<file path="src/rtl/counter_seg_display.sv">
// Display stage for a 4-bit counter: accumulates carries into a high hex digit,
// latches both digits (with freeze) and scans them onto a two-digit 7-segment display.
module counter_seg_display #(
  parameter int SCAN_DIV       = 4,
  parameter bit SEG_ACTIVE_LOW = 1'b1
) (
  input  logic       clk,
  input  logic       reset,
  input  logic [3:0] q,
  input  logic       cout,
  input  logic       freeze,
  output logic [6:0] seg,
  output logic [1:0] an,
  output logic [3:0] hi,
  output logic       ovf
);

  localparam int PRE_W = (SCAN_DIV > 1) ? $clog2(SCAN_DIV) : 1;
  localparam logic [PRE_W-1:0] PRE_LAST = PRE_W'(SCAN_DIV - 1);

  // Hex font in {g,f,e,d,c,b,a} order, with the board's drive polarity applied.
  function automatic logic [6:0] seg_code(input logic [3:0] d);
    logic [6:0] c;
    case (d)
      4'h0: c = 7'h3F;
      4'h1: c = 7'h06;
      4'h2: c = 7'h5B;
      4'h3: c = 7'h4F;
      4'h4: c = 7'h66;
      4'h5: c = 7'h6D;
      4'h6: c = 7'h7D;
      4'h7: c = 7'h07;
      4'h8: c = 7'h7F;
      4'h9: c = 7'h6F;
      4'hA: c = 7'h77;
      4'hB: c = 7'h7C;
      4'hC: c = 7'h39;
      4'hD: c = 7'h5E;
      4'hE: c = 7'h79;
      default: c = 7'h71;
    endcase
    return SEG_ACTIVE_LOW ? ~c : c;
  endfunction

  logic             r_cout_d;
  logic [3:0]       r_hi;
  logic             r_ovf;
  logic [3:0]       r_disp_lo;
  logic [3:0]       r_disp_hi;
  logic [PRE_W-1:0] r_pre;
  logic             r_sel;
  logic [1:0]       r_an;
  logic [6:0]       r_seg;

  logic       w_carry;
  logic [3:0] w_digit;

  assign w_carry = cout & ~r_cout_d;
  assign w_digit = r_sel ? r_disp_hi : r_disp_lo;

  // NOTE: every register uses <= so all blocks see pre-edge values; disp_hi
  // therefore captures hi before this edge's increment.
  always_ff @(posedge clk or negedge reset) begin
    if (!reset) begin
      r_cout_d <= 1'b0;
      r_hi     <= 4'h0;
      r_ovf    <= 1'b0;
    end else begin
      r_cout_d <= cout;
      if (w_carry) begin
        r_hi <= r_hi + 4'h1;
        if (r_hi == 4'hF) r_ovf <= 1'b1;
      end
    end
  end

  always_ff @(posedge clk or negedge reset) begin
    if (!reset) begin
      r_disp_lo <= 4'h0;
      r_disp_hi <= 4'h0;
    end else if (!freeze) begin
      r_disp_lo <= q;
      r_disp_hi <= r_hi;
    end
  end

  always_ff @(posedge clk or negedge reset) begin
    if (!reset) begin
      r_pre <= '0;
      r_sel <= 1'b0;
    end else if (r_pre == PRE_LAST) begin
      r_pre <= '0;
      r_sel <= ~r_sel;
    end else begin
      r_pre <= r_pre + 1'b1;
    end
  end

  // Registered drive keeps anode and segment changes aligned on the same edge.
  always_ff @(posedge clk or negedge reset) begin
    if (!reset) begin
      r_an  <= 2'b10;
      r_seg <= seg_code(4'h0);
    end else begin
      r_an  <= r_sel ? 2'b01 : 2'b10;
      r_seg <= seg_code(w_digit);
    end
  end

  assign seg = r_seg;
  assign an  = r_an;
  assign hi  = r_hi;
  assign ovf = r_ovf;

endmodule
</file>
<file path="config.mk">
export PLATFORM = asap7
export DESIGN_NAME = counter_seg_display
export DESIGN_NICKNAME = d
export VERILOG_FILES = /design/src/rtl/counter_seg_display.sv
export SDC_FILE = /design/constraint.sdc
export NUM_CORES = 1
export LEC_CHECK = 0
export BUFFER_PORTS_ARGS = -buffer_cell BUFx4_ASAP7_75t_R
export CORE_AREA = 0.5 0.5 6.9 7.1
export CORNER = TC
export CTS_CLUSTER_DIAMETER = 30
export DETAILED_ROUTE_END_ITERATION = 7
export DIE_AREA = 0 0 7.4 7.6
export PLACE_DENSITY = 0.68
export SLEW_MARGIN = 20
export SYNTH_ARGS = -nofsm -noshare
export SYNTH_HDL_FRONTEND = slang
export SYNTH_SLANG_ARGS = --single-unit
</file>
<file path="constraint.sdc">
# times in ps, capacitances in fF
create_clock -name clk -period 265 [get_ports clk]
set_input_delay 0 -clock clk [delete_from_list [all_inputs] [get_ports clk]]
set_output_delay 0 -clock clk [all_outputs]
set_load 0.5 [all_outputs]
</file>
==> summary.txt, run 1 <==
Drt
  – Via density per instance: 4.90
  – DRT iter0 DRCs: 26
  – WL final: 250 um
  – M4 wire len: 19 um
  – Wire per inst: 1.10 um
  – Drt pass-1 iters: 2
  – WL M2: 87 um
  – Antenna-violating nets left: 0
  – Highest routed layer: M5
  – Residual DRC: 0
  – DR WL M3: 134 um
  – DR vias: 1117

Global route
  – Vias in the first global route: 1117
  – Largest net degree at the start of global routing: 27
  – All-Layer GR Usage: 6.16%
  – GR Overflow Total: 0
  – Global-route wire length before repair: 432 um

Die
  – Boundary Pins: 22
  – Core ar.: 40.9 um^2
  – Die height: 7.60 um
  – Initial Util: 43.0%
  – Die area: 56.2 um^2
  – Rows: 24
  – Die Width: 7.40 um

Pwr
  – Seq pwr share: 47.3%
  – Switching Fraction: 29.7%
  – Comb pwr share: 33.7%
  – Internal Power: 0.213 mW
  – Pwr Total: 0.303 mW
  – Clk pwr share: 19.0%
  – VDD IR max: 2.50 mV
  – Power density over the cells: 12700 nW/um^2
  – Static leakage: 15.9 nW
  – Sw power: 0.0901 mW

Clock network
  – Max clock buf depth: 2
  – Total CTS buffers: 3
  – H-tree levels: 1
  – Clock slew at reported path FFs: 42 ps
  – Skew-Pair Late Insertion Delay: 49 ps
  – Sink Count: 26
  – CTS tree: built
  – CTS root buffer: BUFx2

Placement
  – Placement Cell Area: 22.1 um^2
  – Input/output buffers: 21
  – DPL Wire Length: 195 um
  – Inst Count DP: 205
  – GPL Wtd Cong: 0.488

Timing
  – RSZ-0062 raised after global routing: false
  – Final setup fails: 0
  – Setup TNS Final: 0 ps
  – Final critical-path share of the clock period: 96.8%
  – Final Hold Fails: 0
  – Max-slew headroom: 64.0%
  – Achievable frequency: 3900 MHz
  – Hold Slack: 2.15 ps
  – Final Slew Violations: 0
  – Clock skew: 4.31 ps
  – Tmin final: 257 ps
  – Slew @ Worst Pin: 115 ps

Finish
  – Nets: 189
  – Syn-to-layout area delta: 35.7%
  – Fill count: 238
  – Final Non-Filler Cells: 228
  – Most frequent cells in the layout: 26 x DFFASRHQNx1, 26 x TIEHIx1, 21 x BUFx2, 21 x BUFx4, 18 x INVx1
  – Design area: 23.9 um^2
  – Fraction of layout cells with a size suffix above 1: 40.0%
  – ANT cells: 0

Worst setup path
  – Critical path class: reg2reg
  – Critical path arrival: 291 ps
  – Worst setup SP type: flop
  – Critical path peak fanout: 10
  – CP required: 299 ps
  – Setup crit end kind: flop

Yosys
  – Synth top area cells: DFFASRHQNx1 56%, AND2x2 5.0%, AO21x1 5.0%
  – Synthesized instance count: 113
  – YS warnings: 1
  – Netlist Area Pre-Place: 17.6 um^2
  – Yosys reg bits: 26
  – Share of the synthesized area in the top cell type: 56.0%
  – Post-synth cell types: 24
  – Area leader, netlist: DFFASRHQNx1
  – Syn Area/Cell: 0.156 um^2
  – Synth Flop Type: DFFASRHQNx1
  – Seq/Total Area, Yosys: 56.0%
  – Fraction of registers with async set/reset: 100%

Outcome
  – Outcome: completed

Run
  – Max-cap violations: 0

Worst hold path
  – Hold/Removal Path Class: in2reg
[through the flow]
| stage | util, % | worst slack [ps] |
|---|---|---|
| after floorplan | - | 24.7 |
| after CTS | 57.8 | 5.25 |
| after global placement | 54.0 | 17.8 |
| after global routing | 58.4 | 1.93 |
| final | 58.4 | 8.36 |
| after detailed placement | 54.0 | 12.4 |
[layer usage]
metal  vias to the layer above  track usage (%)
M4                           9             1.89
M7                           -                0
M5                           0             2.51
M6                           0                0
M2                         606             12.1
M3                          43             13.4
M1                         459                -
[final cells by class]
type / instances / area [um^2] / share of cell area (%)
sequential: 26 / 9.86 / 41.2
inverter: 19 / 0.860 / 3.60
tap: 48 / 1.40 / 5.86
tie: 26 / 1.14 / 4.76
timing repair buffer: 41 / 3.63 / 15.2
clock buffer: 4 / 0.394 / 1.65
multi-input combinational: 64 / 6.62 / 27.7
[cells by family after synthesis]
logic type	after synthesis	share of synthesized area, %
fa+ha+maj	1	0.745
xor+xnor	6	5.55
buf+inv	22	6.29
other cells	1	0.248
simple gates	28	13.9
compound gates	29	17.3
flops	26	56.0
[synthesized netlist by cell type, types with 2 or more instances]
cell type,count
AND2x2,10
AND3x1,2
AO21x1,10
AO22x1,2
AOI21x1,2
BUFx3,2
DFFASRHQNx1,26
INVx1,18
NAND2x1,9
NOR2x1,5
OA21x2,6
OAI21x1,6
XNOR2x2,4
[critical path, cell delays in order, from the launching register on]
cell and delay, ps:
DFFASRHQNx1 89, INVx3 26, AO21x1 48, AND3x1 38, AO21x1 17, AO22x1 21
[worst paths after layout]
path | startpoint | end | slack, ps | cells past startpoint
max in group asynchronous | reset | seg[6] | 194 | 4
worst max-delay path | r_sel | seg[0] | 8 | 5
min in group asynchronous | reset | an[0] | 13 | 4
worst min-delay path | q[3] | r_disp_lo[3] | 2 | 5
worst min register to register | r_disp_lo[1] | r_disp_lo[1] | 53 | 1
worst max register to register | r_sel | seg[0] | 8 | 5
[power groups by stage]
stage	clock network [mW]	logic (mW)	registers, mW
3_3_place_gp	0	0.0974	0.147
3_5_place_dp	0	0.0980	0.147
5_1_grt	0.0624	0.107	0.145
4_1_cts	0.0592	0.102	0.144
6_report	0.0575	0.102	0.143
2_1_floorplan	0	0.0660	0.145
[registers in the layout, indices dropped and copies added, names as in the netlist]
register,cells
seg,7
hi,4
r_disp_hi,4
r_disp_lo,4
an,2
r_pre,2
ovf,1
r_cout_d,1
r_sel,1
[timing repair]
item / 4_1_cts / 5_1_grt
endpoints found under the setup margin: 0 / 2
setup buffers: 0 / 1
hold endpoints to repair: 37 / 2
gates resized for setup: 0 / 1
hold buffers: 16 / 2
Power figures use the tool's default switching activity.
==> run 2, diff against run 1 <==
--- a/config.mk
+++ b/config.mk
@@ -6,12 +6,14 @@
 export NUM_CORES = 1
 export LEC_CHECK = 0
 export BUFFER_PORTS_ARGS = -buffer_cell BUFx4_ASAP7_75t_R
-export CORE_AREA = 0.5 0.5 6.9 7.1
+export CELL_PAD_IN_SITES_DETAIL_PLACEMENT = 0
+export CELL_PAD_IN_SITES_GLOBAL_PLACEMENT = 2
+export CORE_AREA = 0.5 0.5 7.5 7.7
 export CORNER = TC
 export CTS_CLUSTER_DIAMETER = 30
 export DETAILED_ROUTE_END_ITERATION = 7
-export DIE_AREA = 0 0 7.4 7.6
-export PLACE_DENSITY = 0.68
+export DIE_AREA = 0 0 8 8.2
+export PLACE_DENSITY = 0.79
 export SLEW_MARGIN = 20
 export SYNTH_ARGS = -nofsm -noshare
 export SYNTH_HDL_FRONTEND = slang
==> run 2 against run 1 <==
Final area increased by 0.67%. Count of clock-buffer cells in the layout did not move. Sequential power barely moved. Worst setup slack improved by 7.1 ps. Sequential share of layout area decreased by 0.27 points. Critical path type unchanged.
==> summary.txt, run 2 (synthesized netlist as in run 1, its figures left out) <==
Drt
  – Residual DRC: 0 (unchanged)
  – M4 wire len: 17 um (was 19 um)
  – WL M2: 90 um (was 87 um)
  – DRT iter0 DRCs: 8 (was 26)
  – Antenna-violating nets left: 0 (unchanged)
  – DR WL M3: 147 um (was 134 um)
  – Wire per inst: 1.12 um (was 1.10 um)
  – Via density per instance: 4.91 (was 4.90)
  – WL final: 260 um (was 250 um)
  – DR vias: 1139 (was 1117)
  – Drt pass-1 iters: 2 (unchanged)

Worst setup path
  – Critical path peak fanout: 9 (was 10)
  – CP required: 299 ps (about the same)
  – CP peak stage delay: 69 ps (was 89 ps)
  – Slowest stage cell, crit path: DFFASRHQNx1 (unchanged)
  – Critical path arrival: 284 ps (was 291 ps)
  – Critical path cell sequence: BUFx6f -> INVx3 -> AO21x1 -> AND3x1 -> AO21x1 -> AO22x1 (was INVx3 -> AO21x1 -> AND3x1 -> AO21x1 -> AO22x1)
  – Critical path class: reg2reg (unchanged)
  – Setup crit end kind: flop (unchanged)
  – Worst setup SP type: flop (unchanged)
  – CP most frequent cell: AO21x1 (unchanged)

Timing
  – Achievable frequency: 4010 MHz (was 3900 MHz)
  – Setup TNS Final: 0 ps (unchanged)
  – Final critical-path share of the clock period: 94.2% (was 96.8%)
  – RSZ-0062 raised after global routing: false (unchanged)
  – Final Slew Violations: 0 (unchanged)
  – Max-slew headroom: 64.1% (was 64.0%)
  – Final Hold Fails: 0 (unchanged)
  – Clock skew: 5.21 ps (was 4.31 ps)
  – Slew @ Worst Pin: 115 ps (about the same)
  – Tmin final: 250 ps (was 257 ps)
  – Final setup fails: 0 (unchanged)

Global route
  – Largest net degree at the start of global routing: 27 (unchanged)
  – Vias in the first global route: 1153 (was 1117)
  – All-Layer GR Usage: 5.46% (was 6.16%)
  – GR Overflow Total: 0 (unchanged)
  – Global-route wire length before repair: 469 um (was 432 um)

Die
  – Die Width: 8 um (was 7.40 um)
  – Initial Util: 36.3% (was 43.0%)
  – Rows: 26 (was 24)
  – Core ar.: 48.5 um^2 (was 40.9 um^2)
  – Die area: 65.6 um^2 (was 56.2 um^2)
  – Die height: 8.20 um (was 7.60 um)
  – Boundary Pins: 22 (unchanged)

Finish
  – ANT cells: 0 (unchanged)
  – Nets: 189 (unchanged)
  – Fraction of layout cells with a size suffix above 1: 39.4% (was 40.0%)
  – Max reg flops: 7 (unchanged)
  – Most frequent cells in the layout: 26 x DFFASRHQNx1, 26 x TIEHIx1, 21 x BUFx2, 21 x BUFx4, 18 x INVx1 (unchanged)
  – Fill count: 269 (was 238)
  – Syn-to-layout area delta: 36.6% (was 35.7%)

Clock network
  – H-tree levels: 1 (unchanged)
  – CTS root buffer: BUFx2 (unchanged)
  – Sink Count: 26 (unchanged)
  – Max clock buf depth: 2 (unchanged)
  – Skew-Pair Late Insertion Delay: 50 ps (was 49 ps)
  – CTS tree: built (unchanged)
  – Clock slew at reported path FFs: 44 ps (was 42 ps)
  – Total CTS buffers: 3 (unchanged)

Pwr
  – Power density over the cells: 12600 nW/um^2 (was 12700 nW/um^2)
  – VDD IR max: 2.76 mV (was 2.50 mV)
  – Static leakage: 16.1 nW (was 15.9 nW)
  – Pwr Total: 0.304 mW (was 0.303 mW)

Placement
  – DPL Wire Length: 200 um (was 195 um)
  – GPL Wtd Cong: 0.482 (was 0.488)
  – Input/output buffers: 21 (unchanged)

Outcome
  – Outcome: completed (unchanged)

Run
  – Max-cap violations: 0 (unchanged)

Worst hold path
  – Hold/Removal Path Class: in2reg (unchanged)
## run 2: area by class of cell
class / count / area (um^2) / area share [%]
sequential: 26 / 9.86 / 41.0
timing repair buffer: 41 / 3.69 / 15.3
multi-input combinational: 64 / 6.60 / 27.5
clock buffer: 4 / 0.394 / 1.64
tap: 52 / 1.52 / 6.30
tie: 26 / 1.14 / 4.73
inverter: 19 / 0.860 / 3.58
## run 2: path summary, 6_finish.rpt
| check | start | to | slack [ps] | cells after the start |
|---|---|---|---|---|
| worst min-delay path | q[1] | r_disp_lo[1] | 0.8 | 5 |
| worst max-delay path | r_sel | seg[0] | 15 | 6 |
| worst min register to register | r_pre[0] | r_pre[0] | 52 | 0 |
| max in group asynchronous | reset | seg[6] | 194 | 4 |
| worst max register to register | r_sel | seg[0] | 15 | 6 |
| min in group asynchronous | reset | r_disp_lo[2] | 12 | 4 |
## run 2: worst max-delay path, delay by kind of cell, from the launching register on
family	cells	cell delay [ps]
AO/OA/AOI/OAI	3	85
buffers and inverters	2	39
flip-flops	1	69
AND/OR/NAND/NOR	1	40
## run 2: metrics by stage
stage | utilization (%) | instance area [um^2] | std cells | hold slack, ps | worst slack [ps]
3_3_place_gp | 45.8 | 22.2 | 209 | 13.7 | 16.1
3_5_place_dp | 45.8 | 22.2 | 209 | 13.9 | 12.1
6_report | 49.6 | 24.1 | 232 | 0.786 | 15.5
4_1_cts | 49.1 | 23.8 | 230 | 0.171 | 5.43
2_1_floorplan | - | 18.7 | 138 | -26.7 | 24.7
5_1_grt | 49.6 | 24.1 | 232 | 0.640 | 8.25
## run 2: per-layer routing
layer  up-vias  part of all wire, %  global-route usage, %
M1         460                    -                      -
M2         630                   35                   10.5
M3          38                   57                   12.3
M4          11                  6.5                   1.91
M5           0                  1.5                   1.59
M6           0                    0                      0
M7           -                    0                      0
## run 2: report_power, final
group / internal, mW / switching [mW] / total [mW] / leakage, nW
Combinational: 0.0620 / 0.0404 / 0.102 / 11.1
Clock: 0.0244 / 0.0339 / 0.0583 / 0.443
Sequential: 0.126 / 0.0169 / 0.143 / 4.56
Total: 0.213 / 0.0912 / 0.304 / 16.1
## run 2: timing repair
action / CTS / global route
hold buffers: 17 / 1
setup buffers: 0 / 1
resized for setup: 0 / 0
hold endpoints to repair: 37 / 1
setup endpoints to repair: 0 / 2
==> run 3, diff against run 2 <==
==> config.mk (replaced) <==
export PLATFORM = asap7
export DESIGN_NAME = counter_seg_display
export DESIGN_NICKNAME = d
export VERILOG_FILES = /design/src/rtl/counter_seg_display.sv
export SDC_FILE = /design/constraint.sdc
export NUM_CORES = 1
export LEC_CHECK = 0
export CELL_PAD_IN_SITES_DETAIL_PLACEMENT = 0
export CELL_PAD_IN_SITES_GLOBAL_PLACEMENT = 2
export CORE_AREA = 0.5 0.5 7 7.2
export CORNER = TC
export CTS_BUF_LIST = BUFx4_ASAP7_75t_R
export CTS_CLUSTER_DIAMETER = 30
export DETAILED_ROUTE_END_ITERATION = 7
export DIE_AREA = 0 0 7.5 7.7
export DONT_BUFFER_PORTS = 1
export PLACE_DENSITY = 0.82
export SLEW_MARGIN = 20
export SYNTH_ARGS = -nofsm -noshare
export SYNTH_HDL_FRONTEND = slang
export SYNTH_SLANG_ARGS = --single-unit
==> run 3 against run 2 <==
Worst hold slack better by 5.0 ps. Count of clock-buffer cells in the layout fell by 1. Final area is 6.8% lower. Critical endpoint is now seg[3]. Worst setup slack got worse by 6.4 ps. Register-to-register slack got worse by 6 ps. Sequential share of layout area is 3.0 points higher. Final cell count is 6.5% lower. Routed wire length is 2.7% lower. Highest routed layer unchanged. Largest cell class unchanged. Die area shrank 12%. Non-clock buffer count decreased by 11.
==> summary.txt, run 3 (synthesized netlist as in run 1, its figures left out) <==
Worst setup path
  – CP top delay family: flip-flops (was compound AO/OA/AOI/OAI gates)
  – Critical path cell sequence: AND2x2 -> AOI21x1 -> AND2x2 -> OA211x2 -> AO221x1 (was BUFx6f -> INVx3 -> AO21x1 -> AND3x1 -> AO21x1 -> AO22x1)
  – CP peak stage delay: 87 ps (was 69 ps)
  – Critical path peak fanout: 7 (was 9)
  – Critical path arrival: 293 ps (was 284 ps)
  – Slowest stage cell, crit path: DFFASRHQNx1 (unchanged)
  – Reg-to-reg setup timing slack: 9 ps (was 15 ps)
  – CP required: 302 ps (was 299 ps)
  – R2r startpoint: r_sel (unchanged)
  – Worst setup SP type: flop (unchanged)
  – Worst Path Buf+Inv: 0 (was 2)
  – FF-to-FF End: seg[3] (was seg[0])
  – Setup crit end kind: flop (unchanged)
  – Cells on worst reg2reg path: 5 (was 6)
  – CP most frequent cell: AND2x2 (was AO21x1)
  – Critical path class: reg2reg (unchanged)

Clock network
  – CTS Hold Bufs: 30 (was 17)
  – Max clock buf depth: 2 (unchanged)
  – Skew-Pair Late Insertion Delay: 54 ps (was 50 ps)
  – Total CTS buffers: 3 (unchanged)
  – Setup Fix Bufs, Post-CTS: 0 (unchanged)
  – CTS tree: built (unchanged)
  – CTS root buffer: BUFx4 (was BUFx2)
  – Sink Count: 26 (unchanged)
  – Clock slew at reported path FFs: 26 ps (was 44 ps)
  – H-tree levels: 1 (unchanged)
  – Post-CTS sizing: 0 (unchanged)

Finish
  – Area of the multi-input gates: 6.60 um^2 (unchanged)
  – Syn-to-layout area delta: 27.2% (was 36.6%)
  – Fill count: 233 (was 269)
  – ANT cells: 0 (unchanged)
  – Register area: 9.86 um^2 (unchanged)
  – Max reg flops: 7 (unchanged)
  – Nets: 178 (was 189)
  – Commonest non-fill, non-tap cell in the layout: BUFx2
  – Final core utilization: 53.8% (was 49.6%)
  – Most frequent cells in the layout: 30 x BUFx2, 26 x DFFASRHQNx1, 26 x TIEHIx1 (was 26 x DFFASRHQNx1, 26 x TIEHIx1, 21 x BUFx2, 21 x BUFx4, 18 x INVx1)
  – Fraction of layout cells with a size suffix above 1: 35.5% (was 39.4%)

Global route
  – GR Util M2: 11.4% (was 10.5%)
  – Global-route wire length before repair: 458 um (was 469 um)
  – All-Layer GR Usage: 6.29% (was 5.46%)
  – Grt M4 use: 2.44% (was 1.91%)
  – Most Crowded Layer GR: M3 (unchanged)
  – Vias in the first global route: 1127 (was 1153)
  – Largest net degree at the start of global routing: 27 (unchanged)
  – GR Overflow Total: 0 (unchanged)
  – M3 usage: 14.2% (was 12.3%)

Die
  – Core ar.: 41.6 um^2 (was 48.5 um^2)
  – Boundary Pins: 22 (unchanged)
  – Rows: 24 (was 26)
  – Initial Util: 42.3% (was 36.3%)
  – Die area: 57.8 um^2 (was 65.6 um^2)
  – Die height: 7.70 um (was 8.20 um)
  – Die Width: 7.50 um (was 8 um)

Drt
  – Via density per instance: 5.03 (was 4.91)
  – Antenna-violating nets left: 0 (unchanged)
  – WL final: 253 um (was 260 um)
  – Wire per inst: 1.17 um (was 1.12 um)
  – Residual DRC: 0 (unchanged)
  – DR vias: 1092 (was 1139)
  – DRT iter0 DRCs: 0 (was 8)
  – Drt pass-1 iters: 1 (was 2)

Run
  – Max-cap violations: 0 (unchanged)

Timing
  – RSZ-0062 raised after global routing: false (unchanged)
  – Fin worst setup slack: 9.07 ps (was 15.5 ps)
  – Clock skew: 2.66 ps (was 5.21 ps)
  – Max-slew headroom: 64.0% (was 64.1%)
  – Tmin final: 256 ps (was 250 ps)
  – Final Hold Fails: 0 (unchanged)
  – Achievable frequency: 3910 MHz (was 4010 MHz)
  – Slew @ Worst Pin: 115 ps (about the same)
  – Final setup fails: 0 (unchanged)
  – Final Slew Violations: 0 (unchanged)
  – Setup TNS Final: 0 ps (unchanged)
  – Final critical-path share of the clock period: 96.6% (was 94.2%)

Pwr
  – Sw power: 0.0888 mW (was 0.0912 mW)
  – Power density over the cells: 12600 nW/um^2 (about the same)
  – VDD IR max: 2.88 mV (was 2.76 mV)
  – Seq pwr share: 51.1% (was 47.1%)
  – Clk pwr share: 19.6% (was 19.2%)
  – Switching Fraction: 31.5% (was 30.0%)
  – Internal Power: 0.193 mW (was 0.213 mW)
  – Comb pwr share: 29.3% (was 33.7%)
  – Static leakage: 13.4 nW (was 16.1 nW)

Placement
  – Input/output buffers: 0 (was 21)
  – Pre-CTS WS: 9.17 ps (was 12.1 ps)
  – GPL Wtd Cong: 0.479 (was 0.482)
  – DPL Wire Length: 181 um (was 200 um)

Worst hold path
  – Hold-critical path endpoint: r_disp_hi[1] (was r_disp_lo[1])
  – Hold path depth: 4 (was 5)
  – Hold_sp: freeze (was q[1])
  – Hold/Removal Path Class: in2reg (unchanged)

Outcome
  – Outcome: completed (unchanged)
-- run 3: cell count changes in the layout (fill, tap and decap cells not counted), sizes merged --
| cell | delta |
|---|---|
| BUF | -12 |
| INV | +1 |
-- run 3: worst min-delay path: stages --
cell and delay [ps]:
BUFx2 15, BUFx2 21, OA21x2 24, BUFx2 17
-- run 3: layer usage --
layer	wire, um	vias up
M4	18	11
M3	139	47
M1	-	438
M5	7	0
M6	0	0
M7	0	-
M2	88	596
-- run 3: power by group through the flow --
stage	sequential, mW	clock, mW	combinational [mW]
4_1_cts	0.144	0.0567	0.0826
3_3_place_gp	0.147	0	0.0685
2_1_floorplan	0.145	0	0.0660
6_report	0.144	0.0554	0.0826
3_5_place_dp	0.147	0	0.0689
5_1_grt	0.145	0.0600	0.0874
-- run 3: how the worst max path moves through the flow --
stage | to | depth (start not counted) | slack, ps | start
2_1_floorplan | seg[3] | 5 | 25 | r_sel
3_3_place_gp | seg[3] | 5 | 14 | r_sel
3_5_place_dp | seg[3] | 5 | 9 | r_sel
4_1_cts | seg[3] | 5 | 9 | r_sel
5_1_grt | seg[0] | 5 | 0.2 | r_sel
6_report | seg[3] | 5 | 9 | r_sel
-- run 3: final cells by class --
| cell class | instances | area share [%] |
|---|---|---|
| inverters | 19 | 3.84 |
| repair buffers | 30 | 9.76 |
| flip-flops and latches | 26 | 44.0 |
| multi-input cells | 64 | 29.5 |
| clock buffers | 3 | 1.37 |
| tie cells | 26 | 5.07 |
| clock inverters | 1 | 0.260 |
| well taps | 48 | 6.25 |
-- run 3: through the flow --
step	total power, mW	hold WS, ps	instance area (um^2)	instances
after floorplan	0.211	-26.7	18.7	138
after global placement	0.215	-23.6	19.9	183
after detailed placement	0.216	-23.1	19.9	183
after CTS	0.283	3.75	22.4	217
after global routing	0.293	5.12	22.4	217
final	0.282	5.81	22.4	217
